## config.mk

```make
export PLATFORM = ihp-sg13g2
export DESIGN_NAME = wb_fwd_stage
export DESIGN_NICKNAME = d
export VERILOG_FILES = /design/src/rtl/wb_fwd_stage_pkg.sv /design/src/rtl/wb_fwd_stage_ld_fmt.sv /design/src/rtl/wb_fwd_stage.sv
export SDC_FILE = /design/constraint.sdc
export NUM_CORES = 1
export LEC_CHECK = 0
export BUFFER_PORTS_ARGS = -buffer_cell sg13g2_buf_4
export CORE_ASPECT_RATIO = 1.2
export CORE_MARGIN = 22
export CORE_UTILIZATION = 35
export DETAILED_ROUTE_END_ITERATION = 8
export PLACE_DENSITY_LB_ADDON = 0.1
export SLEW_MARGIN = 20
export SYNTH_ARGS = -nofsm -noshare
export SYNTH_HDL_FRONTEND = slang
export SYNTH_SLANG_ARGS = --single-unit
```

## constraint.sdc

```tcl
create_clock -name clk -period 1.1 [get_ports clk]
set_input_delay 0.055 -clock clk [delete_from_list [all_inputs] [get_ports clk]]
set_output_delay 0.055 -clock clk [all_outputs]
set_load 0.05 [all_outputs]
```

## src/rtl/wb_fwd_stage_pkg.sv

```systemverilog
// Shared types and helpers for the MEM/WB back end.
// Forward-select encoding and load-type codes.
package wb_fwd_stage_pkg;

  localparam logic [2:0] FW_RF  = 3'd0;
  localparam logic [2:0] FW_ALU = 3'd1;
  localparam logic [2:0] FW_MEM = 3'd2;

  typedef enum logic [2:0] {
    LD_NONE = 3'd0,
    LD_W    = 3'd1,
    LD_B    = 3'd2,
    LD_BU   = 3'd3,
    LD_H    = 3'd4,
    LD_HU   = 3'd5
  } ld_t;

  function automatic ld_t norm_ld(
    input logic [2:0] code
  );
    if (code > 3'd5) return LD_NONE;
    return ld_t'(code);
  endfunction

  // Loads in MEM cannot forward yet; they fall through to WB/RF.
  function automatic logic [2:0] fw_sel(
    input logic [4:0] n,
    input logic       mem_we,
    input logic [4:0] mem_rd,
    input logic       mem_is_ld,
    input logic       wb_we,
    input logic [4:0] wb_addr
  );
    if (n == 5'd0)
      return FW_RF;
    if (mem_we && mem_rd == n && !mem_is_ld)
      return FW_ALU;
    if (wb_we && wb_addr == n)
      return FW_MEM;
    return FW_RF;
  endfunction

endpackage

```

## src/rtl/wb_fwd_stage_ld_fmt.sv

```systemverilog
// Load data aligner: big-endian lane select plus
// sign/zero extension.
module ld_fmt
  import wb_fwd_stage_pkg::*;
(
  input  logic [2:0]  ld_ctl,
  input  logic [1:0]  addr_lo,
  input  logic [31:0] din,
  output logic [31:0] dout
);

  logic [7:0]  lane_b;
  logic [15:0] lane_h;

  always_comb begin
    lane_b = din[31:24];
    unique case (addr_lo)
      2'd0: lane_b = din[31:24];
      2'd1: lane_b = din[23:16];
      2'd2: lane_b = din[15:8];
      2'd3: lane_b = din[7:0];
      default: lane_b = din[31:24];
    endcase
  end

  assign lane_h = addr_lo[1] ? din[15:0]
                             : din[31:16];

  always_comb begin
    dout = din;
    case (norm_ld(ld_ctl))
      LD_B:  dout = {{24{lane_b[7]}}, lane_b};
      LD_BU: dout = {24'd0, lane_b};
      LD_H:  dout = {{16{lane_h[15]}}, lane_h};
      LD_HU: dout = {16'd0, lane_h};
      default: dout = din;
    endcase
  end

endmodule

```

## src/rtl/wb_fwd_stage.sv

```systemverilog
// MEM/WB registers, register-file write port,
// forwarding selects and load-use stall.
module wb_fwd_stage
  import wb_fwd_stage_pkg::*;
#(
  parameter int DW = 32,
  parameter int AW = 5
) (
  input  logic          clk,
  input  logic          rst_i,
  input  logic          pause,
  input  logic [DW-1:0] ex_alu_i,
  input  logic [AW-1:0] ex_rd_i,
  input  logic          ex_we_i,
  input  logic [2:0]    ex_ld_ctl_i,
  input  logic [DW-1:0] dmem_i,
  input  logic [AW-1:0] rs_n_i,
  input  logic [AW-1:0] rt_n_i,
  output logic          wb_we_o,
  output logic [AW-1:0] wb_addr_o,
  output logic [DW-1:0] wb_din_o,
  output logic [DW-1:0] fw_alu_o,
  output logic [DW-1:0] fw_mem_o,
  output logic [2:0]    fw_cmp_rs_o,
  output logic [2:0]    fw_cmp_rt_o,
  output logic          ld_stall_o
);

  logic [DW-1:0] mem_alu;
  logic [AW-1:0] mem_rd;
  logic          mem_we;
  ld_t           mem_ld;

  logic [DW-1:0] wb_din;
  logic [AW-1:0] wb_addr;
  logic          wb_we;

  logic [DW-1:0] ld_data;
  logic [DW-1:0] wb_din_n;
  logic          mem_is_ld;

  ld_fmt u_fmt (
    .ld_ctl  (mem_ld),
    .addr_lo (mem_alu[1:0]),
    .din     (dmem_i),
    .dout    (ld_data)
  );

  assign mem_is_ld = (mem_ld != LD_NONE);
  assign wb_din_n  = mem_is_ld ? ld_data : mem_alu;

  always_ff @(posedge clk) begin
    if (rst_i) begin
      mem_alu <= '0;
      mem_rd  <= '0;
      mem_we  <= 1'b0;
      mem_ld  <= LD_NONE;
      wb_din  <= '0;
      wb_addr <= '0;
      wb_we   <= 1'b0;
    end else if (!pause) begin
      mem_alu <= ex_alu_i;
      mem_rd  <= ex_rd_i;
      mem_we  <= ex_we_i && (ex_rd_i != '0);
      mem_ld  <= norm_ld(ex_ld_ctl_i);
      wb_din  <= wb_din_n;
      wb_addr <= mem_rd;
      wb_we   <= mem_we;
    end
  end

  assign wb_we_o   = wb_we;
  assign wb_addr_o = wb_addr;
  assign wb_din_o  = wb_din;
  assign fw_alu_o  = mem_alu;
  assign fw_mem_o  = wb_din;

  assign fw_cmp_rs_o = fw_sel(rs_n_i, mem_we, mem_rd,
                              mem_is_ld, wb_we, wb_addr);
  assign fw_cmp_rt_o = fw_sel(rt_n_i, mem_we, mem_rd,
                              mem_is_ld, wb_we, wb_addr);

  assign ld_stall_o = mem_we && mem_is_ld &&
                      (mem_rd != '0) &&
                      (mem_rd == rs_n_i ||
                       mem_rd == rt_n_i);

endmodule

```

# Yosys cells after proc, flatten, opt, wreduce, memory -nomap -nowiden

Index checks and enable logic that the tools add are counted.

Logic and storage cells: 74
Register bits: 79

Mux-type cells: 36
Order comparisons: 2
Eq/ne operators: 11
Reductions and logical operators: 18

Operator list:

| cell               | number |
|---|---|
| $pmux 32 s4        | 1 |
| $mux 3             | 16 |
| $mux 32            | 1 |
| $pmux 8 s4         | 1 |
| $eq 5x5->1         | 4 |
| $mux 1             | 16 |
| $mux 16            | 1 |
| $logic_and 1x1->1  | 10 |
| $logic_not 5->1    | 2 |
| $reduce_bool 5->1  | 2 |
| $eq 3x2->1 const B | 2 |
| $eq 3x3->1 const B | 2 |
| $gt 3x3->1 const B | 2 |
| $eq 2x2->1 const B | 2 |
| $reduce_bool 3->1  | 1 |
| $eq 2x1->1 const B | 1 |
| $logic_not 2->1    | 1 |
| $logic_not 1->1    | 1 |
| $logic_or 1x1->1   | 1 |

# Depth between registers and ports, before layout

Gate-level depths: netlist of the first run.

Word-level depth: 10
Depth in mapped cells: 7
Mapped depth without buffers: 4

# Modules after synthesis

A second synthesis of the first run with hierarchy kept.

Cells, all modules: 595
Area, all modules: 8967.9 um^2

By module, submodules not included:

| module       | times used | area an instance (um^2) | cells each | seq. area each (um^2) |
|---|---|---|---|---|
| wb_fwd_stage | 1          | 7625.8                  | 465        | 3870.1 |
| ld_fmt       | 1          | 1342.0                  | 130        | 0.0 |

# Least setup slack after synthesis of the first run

Ideal clock, no wire load.

Path type: register to register
Start: register mem_alu[1] (netlist: fw_alu_o[1])
End: register wb_din[31] (netlist: fw_mem_o[31])
Arrival time: 1149 ps
Path buffers: 3
Setup time: 122 ps
Data required time: 978 ps
Stages on the path, launching flop included: 8
Slack: -171 ps
Path through: dfrbpq_1 buf_8 mux2_2 o21ai_1 buf_8 buf_16 and4_1 o21ai_1

Longest elaborated chain between the ends: 4

RTL lines:

| item                               | line                      | RTL |
|---|---|---|
| from (decl)                        | wb_fwd_stage.sv:29        | `logic [DW-1:0] mem_alu;` |
| from (signal assigned)             | wb_fwd_stage.sv:62        | `mem_alu <= ex_alu_i;` |
| $eq 2x2->1 (tied with other cells) | wb_fwd_stage_ld_fmt.sv:17 | `unique case (addr_lo)` |
| $pmux 8 s4                         | wb_fwd_stage_ld_fmt.sv:17 |  |
| $pmux 32 s4 *                      | wb_fwd_stage_ld_fmt.sv:31 | `case (norm_ld(ld_ctl))` |
| $mux 32 *                          | wb_fwd_stage.sv:50        | `assign wb_din_n = mem_is_ld ? ld_data : mem_alu;` |
| to (signal assigned)               | wb_fwd_stage.sv:66        | `wb_din <= wb_din_n;` |
| to (decl)                          | wb_fwd_stage.sv:34        | `logic [DW-1:0] wb_din;` |

Every way passes the cells marked *; elsewhere a longest branch is shown, timed or not.
A chain may end at the register's enable or synchronous reset.

# Worst setup path after layout of the first run

Start: register mem_ld[1]
End: output fw_cmp_rs_o[1]

Longest elaborated chain between the ends: 8

RTL lines:

| item                   | line                   | RTL |
|---|---|---|
| from (decl)            | wb_fwd_stage.sv:32     | `ld_t mem_ld;` |
| from (signal assigned) | wb_fwd_stage.sv:65     | `mem_ld <= norm_ld(ex_ld_ctl_i);` |
| $reduce_bool 3->1 *    | wb_fwd_stage.sv:49     | `assign mem_is_ld = (mem_ld != LD_NONE);` |
| $logic_not 1->1 *      | wb_fwd_stage_pkg.sv:36 | `if (mem_we && mem_rd == n && !mem_is_ld)` |
| $logic_and 1x1->1 *    | wb_fwd_stage_pkg.sv:36 |  |
| $mux 3                 | wb_fwd_stage_pkg.sv:36 |  |
| $mux 3                 | wb_fwd_stage_pkg.sv:38 | `if (wb_we && wb_addr == n)` |
| $mux 3                 | wb_fwd_stage_pkg.sv:40 | `return FW_RF;` |
| $mux 3 *               | wb_fwd_stage_pkg.sv:38 |  |
| $mux 3 *               | wb_fwd_stage_pkg.sv:36 |  |
| to (decl)              | wb_fwd_stage.sv:24     | `output logic [2:0] fw_cmp_rs_o,` |

Every way passes the cells marked *; elsewhere a longest branch is shown, timed or not. The select of a mux whose other input is x is not followed.

==> results of run 1 <==
==> final cells by class <==
class | instances | share of cell area (%)
multi-input cells | 445 | 29.8
flip-flops and latches | 79 | 27.4
repair buffers | 345 | 32.4
inverters | 7 | 0.281
clock inverters | 1 | 0.0384
clock buffers | 30 | 5.95
tie cells | 81 | 4.14
==> cell usage after synthesis <==
cell      count
xnor2_1      13
buf_2        10
nor2_2        1
dfrbpq_1     79
buf_8         5
buf_1        61
mux2_1        1
and3_1        1
nor3_2        1
or4_1         1
nand3b_1      4
and4_1       18
tiehi         1
a22oi_1      17
o21ai_1      47
xor2_1        9
mux2_2        1
nand2_2       1
nor4_1        4
and2_1        3
buf_4         4
nand2b_1     42
nand2_1     160
nor2_1        8
or3_1         1
nor2b_2       1
nor2b_1       9
inv_2         1
a21oi_1      52
tielo         1
or2_1         1
buf_16        1
nor3_1        5
inv_1         6
a221oi_1     17
nand3_1      21
a21oi_2       2
nand4_1       4
==> flip-flops by register name, summed over array words and instances, names as in the netlist <==
signal	flops
fw_mem_o	32
fw_alu_o	32
wb_we_o	1
mem_ld	3
wb_addr_o	5
mem_we	1
mem_rd	5
==> metal layers <==
layer	wire, µm	share of wire, %	GRT usage, %	vias to the layer above
Metal3	11700	44	13.7	139
Metal5	25	0.094	0	-
Metal1	-	-	-	2789
Metal2	14000	53	21.6	2405
Metal4	844	3.2	0.0866	4
==> path summary, 6_finish.rpt <==
check / start / to / slack [ns] / depth (start not counted)
max: mem_ld[1] / fw_cmp_rs_o[1] / -0.15 / 6
min: dmem_i[3] / fw_mem_o[3] / 0.02 / 3
max reg2reg: mem_ld[2] / fw_mem_o[13] / -0.06 / 9
min reg2reg: fw_mem_o[23] / fw_mem_o[23] / 0.30 / 2
==> cell families after synthesis <==
logic type	after synthesis	synth area share (%)
AND/OR/NAND/NOR	286	27.6
XOR/XNOR	22	3.61
flip-flops	79	43.8
AO/OA/AOI/OAI	135	15.4
multiplexers	2	0.431
other	2	0.164
buffers and inverters	88	8.99
==> power by group <==
part | internal (mW) | total (mW) | switching [mW]
Combinational | 0.733 | 1.65 | 0.913
Sequential | 4.09 | 4.20 | 0.104
Clock | 2.31 | 3.31 | 0.999
Total | 7.13 | 9.15 | 2.02
==> repair_timing <==
action | 4_1_cts | 5_1_grt
pin swaps | 11 | 22
setup buffers | 23 | 15
hold buffers | 47 | 1
setup endpoints to repair | 19 | 37
hold endpoints to repair | 45 | 1
resized for setup | 19 | 26
==> metrics by stage <==
step | cells | power (mW)
6_report | 988 | 9.15
5_1_grt | 988 | 9.46
4_1_cts | 977 | 9.17
3_5_place_dp | 878 | 5.70
3_3_place_gp | 878 | 5.68
2_1_floorplan | 693 | 5.06
==> worst reg2reg max path, delay by kind of cell (launching register included) <==
| kind | cells | stage delay (ns) |
|---|---|---|
| buffers and inverters | 5 | 0.39 |
| DFF | 1 | 0.20 |
| AOI/OAI and AO/OA | 1 | 0.13 |
| and+or+nand+nor | 3 | 0.30 |
==> results.tsv, run 1 <==
metric	value	unit
finClkSkew	0.00931	ns
drtAntennaViolNets	0	
taps	0	
drv_fanout	1	
n_fill_cell	1351	
post-route-util	57.5	%
vias_per_cell	5.40	
seq_area_frac_synth	43.8	%
clockBufferDepth	2	
post_dp_cell_area	12100	µm²
coreArea	24700	µm²
dp_hpwl	21900	µm
worst_slew_pin_slew	0.220	ns
synth_cell_types	38	
ir_drop	27.8	mV
yosysWarnings	1	
worstSetupPathType	flop to output port	
pin_count	195	
first_iter_violations	260	
yosysTopAreaCellShare	43.8	%
synth-seq-cells	79	
path_max_fanout	3	
rsz0062_at_grt	yes	
drcViolationCount	0	
die_area	41200	µm²
synth_area_leader_cell	dfrbpq_1	
final_hold_viol_count	0	
start_kind	flop	
status	finished with violations	
cts_made_buffers	17	
regArea	3890	µm²
worstPathArrival	1.19	ns
finalSetupViolations	30	
cp_top_family	simple AND/OR/NAND/NOR gates	
cp_num_buf_inv	2	
violations	max-fanout violations, negative setup slack	
yosys-top-cells-area	dfrbpq_1 (44%), nand2_1 (13%), a21oi_1 (5.3%)	
maxCapViolations	0	
avgSynthCellArea	14.4	µm²
rows	45	
cp-end-kind	output port	
most-common-layout-cells	buf_4 (190), nand2_1 (159), buf_1 (79), tiehi (79), dfrbpq_1 (70)	
drive_above_1_share	28.1	%
slowest_stage	dfrbpq_2	
grt_usage	8.62	%
slew_viol_final	0	
io_buffers	192	
gp_congestion	0.606	
holdCritPathClass	primary input to flop	
cts.clk_slew.worst_paths	0.03	ns
overflow	0	
post-route-period-util	113	%
syn_to_final_growth	60.5	%
first_pass_iters	5	
cts.sinks	79	
worstPathRequired	1.04	ns
fmaxAchievable	803	MHz
leakage	776	nW
netlist_area	8840	µm²
crit_chain	nor3_2 -> buf_2 -> and2_2 -> nand4_1 -> and4_1 -> buf_4	
fin_area	14200	µm²
routed-via-count	5337	
holdWs	0.0197	ns
power_density	645	nW/µm²
routed_wl	26600	µm
clk_latency	0.30	ns
netlist_instances	614	
die-width	189	µm
multi_input_area	4230	µm²
cts_tree	done	
crit_path_max_incr_delay	0.19	ns
antenna_found_initial	0	
tns	-1.29	ns
timing.final.crit_period	1.25	ns
grt_pass1_wl	39600	µm
nets	1062	
setup_slack	-0.146	ns
die-height	218	µm
max_slew_margin	91.2	%
pre_cts_ws	-0.0810	ns
htreeDepth	4	
start_util	35.8	%
insertedDiodeCount	0	
grt_max_degree	17	
wl_per_cell	26.9	µm
cts-root-buf	buf_8	
layout.cells.most_common	buf_4	
first_global_vias	5521	
(Power assumes the default switching activity.)
==> run 2, diff against run 1 <==
--- a/config.mk
+++ b/config.mk
@@ -5,11 +5,11 @@
 export SDC_FILE = /design/constraint.sdc
 export NUM_CORES = 1
 export LEC_CHECK = 0
-export BUFFER_PORTS_ARGS = -buffer_cell sg13g2_buf_4
 export CORE_ASPECT_RATIO = 1.2
 export CORE_MARGIN = 22
 export CORE_UTILIZATION = 35
 export DETAILED_ROUTE_END_ITERATION = 8
+export DONT_BUFFER_PORTS = 1
 export PLACE_DENSITY_LB_ADDON = 0.1
 export SLEW_MARGIN = 20
 export SYNTH_ARGS = -nofsm -noshare
==> results.tsv, run 2 (same netlist as run 1, synthesis figures left out) <==
metric	value	unit
finalSetupViolations	36	
drv_fanout	1	
post-route-period-util	119	%
clk_latency	0.30	ns
use_metal2	21.6	%
status	finished with violations	
most-common-layout-cells	nand2_1 (160), buf_1 (114), dlygate4sd3_1 (90)	
top_usage_layer	Metal2	
slew_viol_final	0	
post-route-util	51.1	%
coreArea	24700	µm²
rsz0062_at_grt	yes	
cts_made_buffers	17	
cts.sinks	79	
seq_power_share	47.0	%
path_max_fanout	7	
drtAntennaViolNets	0	
slowest_stage	dfrbpq_2	
max_slew_margin	82.2	%
die-height	218	µm
syn_to_final_growth	42.5	%
crit_path_max_incr_delay	0.21	ns
start_util	35.8	%
pin_count	195	
clkPwrFrac	37.6	%
overflow	0	
worst_slew_pin_slew	0.446	ns
worstPathArrival	1.25	ns
intPower	6.92	mW
cts_tree	done	
fin_area	12600	µm²
power_density	703	nW/µm²
worstPathRequired	1.04	ns
cp-end-kind	output port	
finClkSkew	0.00551	ns
final_cells	889	
post_dp_cell_area	9840	µm²
dp_cells	741	
vias_per_cell	5.59	
holdWs	0.00632	ns
die-width	189	µm
timing.final.crit_period	1.31	ns
n_fill_cell	1468	
holdCritPathClass	primary input to flop	
rows	45	
nets	963	
layout.cells.most_common	nand2_1	
start_kind	flop	
cp_num_buf_inv	2	
gp_congestion	0.594	
taps	0	
grt_pass1_wl	38800	µm
cts-root-buf	buf_8	
die_area	41200	µm²
use_metal4	0.216	%
dp_hpwl	19400	µm
crit_chain	nor3_2 -> buf_2 -> and2_2 -> nand4_1 -> and4_1 -> buf_8	
first_iter_violations	275	
routed-via-count	4967	
routed_wl	26900	µm
violations	max-fanout violations, negative setup slack	
p_sw	1.94	mW
first_pass_iters	4	
final_hold_viol_count	0	
grt_util_metal3	13.6	%
maxCapViolations	0	
ir_drop	16.0	mV
setup_slack	-0.210	ns
drive_above_1_share	10.9	%
swShare	21.9	%
io_buffers	0	
grt_max_degree	44	
grt_usage	8.62	%
antenna_found_initial	0	
fmaxAchievable	763	MHz
leakage	835	nW
clockBufferDepth	2	
cp_top_family	simple AND/OR/NAND/NOR gates	
htreeDepth	4	
wl_per_cell	30.3	µm
cts.clk_slew.worst_paths	0.03	ns
first_global_vias	5168	
power_frac_comb	15.3	%
insertedDiodeCount	0	
worstSetupPathType	flop to output port	
drcViolationCount	0	
## run 2: cell types whose count changed in the layout (fill, tap and decap cells not counted), sizes merged
| cell | previous run | this run |
|---|---|---|
| dlygate4sd2 | 0 | 1 |
| buf | 327 | 185 |
| dlygate4sd3 | 48 | 90 |
## run 2: per-stage QoR
step	setup TNS [ns]	setup slack [ns]	total power, mW
2_1_floorplan	-0.576	-0.0579	5.06
6_report	-1.84	-0.210	8.86
4_1_cts	-2.70	-0.221	8.88
3_3_place_gp	-0.0439	-0.00881	5.25
3_5_place_dp	-0.156	-0.0262	5.25
5_1_grt	-3.92	-0.296	9.17
## run 2: cell type report
| class | count | area [µm²] | area share (%) |
|---|---|---|---|
| Sequential cell | 79 | 3880 | 30.8 |
| Clock buffer | 30 | 844 | 6.70 |
| Multi-Input combinational cell | 445 | 4210 | 33.4 |
| Inverter | 7 | 39.9 | 0.317 |
| Clock inverter | 1 | 5.44 | 0.0432 |
| Tie cell | 81 | 588 | 4.67 |
| Timing Repair Buffer | 246 | 3030 | 24.0 |
## run 2: path summary, 6_finish.rpt
| kind | slack [ns] | cells after the start | endpoint | startpoint |
|---|---|---|---|---|
| max reg2reg | -0.08 | 9 | fw_mem_o[10] | mem_ld[2] |
| min | 0.006 | 2 | fw_mem_o[0] | dmem_i[16] |
| max | -0.21 | 6 | fw_cmp_rs_o[1] | mem_ld[1] |
| min reg2reg | 0.28 | 2 | fw_mem_o[23] | fw_mem_o[23] |
## run 2: layer usage
metal	vias up	wire, µm
Metal1	2579	-
Metal2	2273	14300
Metal3	115	12000
Metal4	0	615
Metal5	-	0
## run 2: repair_timing
action                     4_1_cts  5_1_grt
setup buffers                   10        9
hold buffers                    89        2
pin swaps                        9       33
setup endpoints to repair       24       43
hold endpoints to repair        79        2
gates cloned                     0        0
resized for setup               20       30
## run 2: power by group through the flow
stage	registers [mW]	clock network (mW)	logic, mW
6_report	4.17	3.34	1.36
5_1_grt	4.18	3.53	1.46
4_1_cts	4.17	3.40	1.31
3_5_place_dp	4.20	0	1.05
3_3_place_gp	4.20	0	1.05
2_1_floorplan	4.42	0	0.641
==> run 3, diff against run 2 <==
--- a/config.mk
+++ b/config.mk
@@ -5,9 +5,11 @@
 export SDC_FILE = /design/constraint.sdc
 export NUM_CORES = 1
 export LEC_CHECK = 0
+export CELL_PAD_IN_SITES_DETAIL_PLACEMENT = 1
+export CELL_PAD_IN_SITES_GLOBAL_PLACEMENT = 2
 export CORE_ASPECT_RATIO = 1.2
 export CORE_MARGIN = 22
-export CORE_UTILIZATION = 35
+export CORE_UTILIZATION = 34
 export DETAILED_ROUTE_END_ITERATION = 8
 export DONT_BUFFER_PORTS = 1
 export PLACE_DENSITY_LB_ADDON = 0.1
==> results.tsv, run 3 (same netlist as run 1, synthesis figures left out) <==
metric	value	unit
overflow	0	
cts-root-buf	buf_8	
holdCritPathClass	primary input to flop	
drtAntennaViolNets	0	
die_area	42200	µm²
cts.sinks	79	
p_sw	1.98	mW
rsz0062_at_grt	yes	
insertedDiodeCount	0	
grt_max_degree	36	
worstSetupPathType	flop to output port	
leakage	817	nW
violations	max-fanout violations, negative setup slack	
p_total	8.88	mW
max_slew_margin	81.6	%
routed-via-count	5034	
power_frac_comb	15.3	%
intPower	6.90	mW
htreeDepth	4	
timing.final.crit_period	1.27	ns
status	finished with violations	
gp_congestion	0.572	
fmaxAchievable	789	MHz
worstPathRequired	1.04	ns
path_max_fanout	3	
ir_drop	38.9	mV
first_global_vias	5293	
final_cells	900	
antenna_found_initial	0	
pin_count	195	
dp_hpwl	20700	µm
layout.cells.most_common	nand2_1	
wl_per_cell	31.9	µm
rows	46	
most-common-layout-cells	nand2_1 (160), buf_1 (128), dlygate4sd3_1 (86)	
worstPathArrival	1.21	ns
power_density	707	nW/µm²
regArea	3890	µm²
die-width	191	µm
io_buffers	0	
taps	0	
seq_power_share	46.9	%
routed_wl	28700	µm
slew_viol_final	0	
dp_cells	748	
clkPwrFrac	37.8	%
coreArea	25500	µm²
clk_latency	0.30	ns
clockBufferDepth	2	
cts_made_buffers	17	
finalSetupViolations	35	
die-height	221	µm
n_fill_cell	1794	
worst_slew_pin_slew	0.462	ns
drive_above_1_share	11.4	%
finClkSkew	0.00574	ns
maxCapViolations	0	
swShare	22.3	%
start_util	34.6	%
cts.clk_slew.worst_paths	0.03	ns
cp-end-kind	output port	
holdWs	0.0123	ns
first_iter_violations	213	
nets	974	
drv_fanout	1	
multi_input_area	4210	µm²
vias_per_cell	5.59	
syn_to_final_growth	42.1	%
grt_usage	8.95	%
drcViolationCount	0	
cts_tree	done	
start_kind	flop	
final_hold_viol_count	0	
grt_pass1_wl	41400	µm
first_pass_iters	4	
post-route-period-util	115	%
setup_slack	-0.168	ns
run 3: worst paths after layout:
| path | startpoint | endpoint | slack (ns) | cells past startpoint |
|---|---|---|---|---|
| setup / recovery | mem_ld[0] | fw_cmp_rs_o[1] | -0.17 | 7 |
| hold / removal | pause | fw_mem_o[0] | 0.01 | 3 |
| setup reg to reg | mem_ld[2] | fw_mem_o[0] | -0.09 | 9 |
| hold reg to reg | fw_mem_o[29] | fw_mem_o[29] | 0.28 | 2 |
run 3: worst max-delay path, cell delays in order (launching register included):
cell and delay, ns:
dfrbpq_2 0.19, nor3_2 0.10, buf_4 0.11, and2_2 0.11, nand4_1 0.09, buf_2 0.12
and4_1 0.10, buf_8 0.09
run 3: area by class of cell:
type	count	share of cell area, %
Sequential cell	79	31.0
Timing Repair Buffer	257	23.7
Clock inverter	1	0.0433
Tie cell	81	4.68
Inverter	7	0.332
Clock buffer	30	6.72
Multi-Input combinational cell	445	33.5
run 3: power groups by stage:
stage | combinational [mW] | clock, mW | sequential (mW)
finish | 1.36 | 3.35 | 4.17
global route | 1.46 | 3.55 | 4.18
CTS | 1.31 | 3.44 | 4.17
detailed placement | 1.06 | 0 | 4.20
global placement | 1.05 | 0 | 4.19
floorplan | 0.641 | 0 | 4.42
run 3: metal layers:
metal	GRT usage (%)	vias up	wire, µm
Metal1	-	2606	-
Metal2	22.9	2349	15700
Metal3	13.9	79	12500
Metal4	0.0213	0	531
Metal5	0	-	0
run 3: repair_timing:
item | CTS | global route
setup buffers | 9 | 17
resized for setup | 22 | 37
hold endpoints to repair | 79 | 0
hold buffers | 86 | 0
pin swaps | 14 | 19
setup endpoints to repair | 31 | 51
run 3: per-stage QoR:
step / utilization [%] / TNS (ns) / instance area, µm² / setup slack (ns)
2_1_floorplan: - / -0.576 / 9420 / -0.0579
3_3_place_gp: 38.4 / -0.0472 / 9820 / -0.0206
3_5_place_dp: 38.4 / -0.976 / 9820 / -0.0761
4_1_cts: 47.9 / -4.18 / 12200 / -0.182
5_1_grt: 49.2 / -4.28 / 12600 / -0.244
6_report: 49.2 / -2.43 / 12600 / -0.168
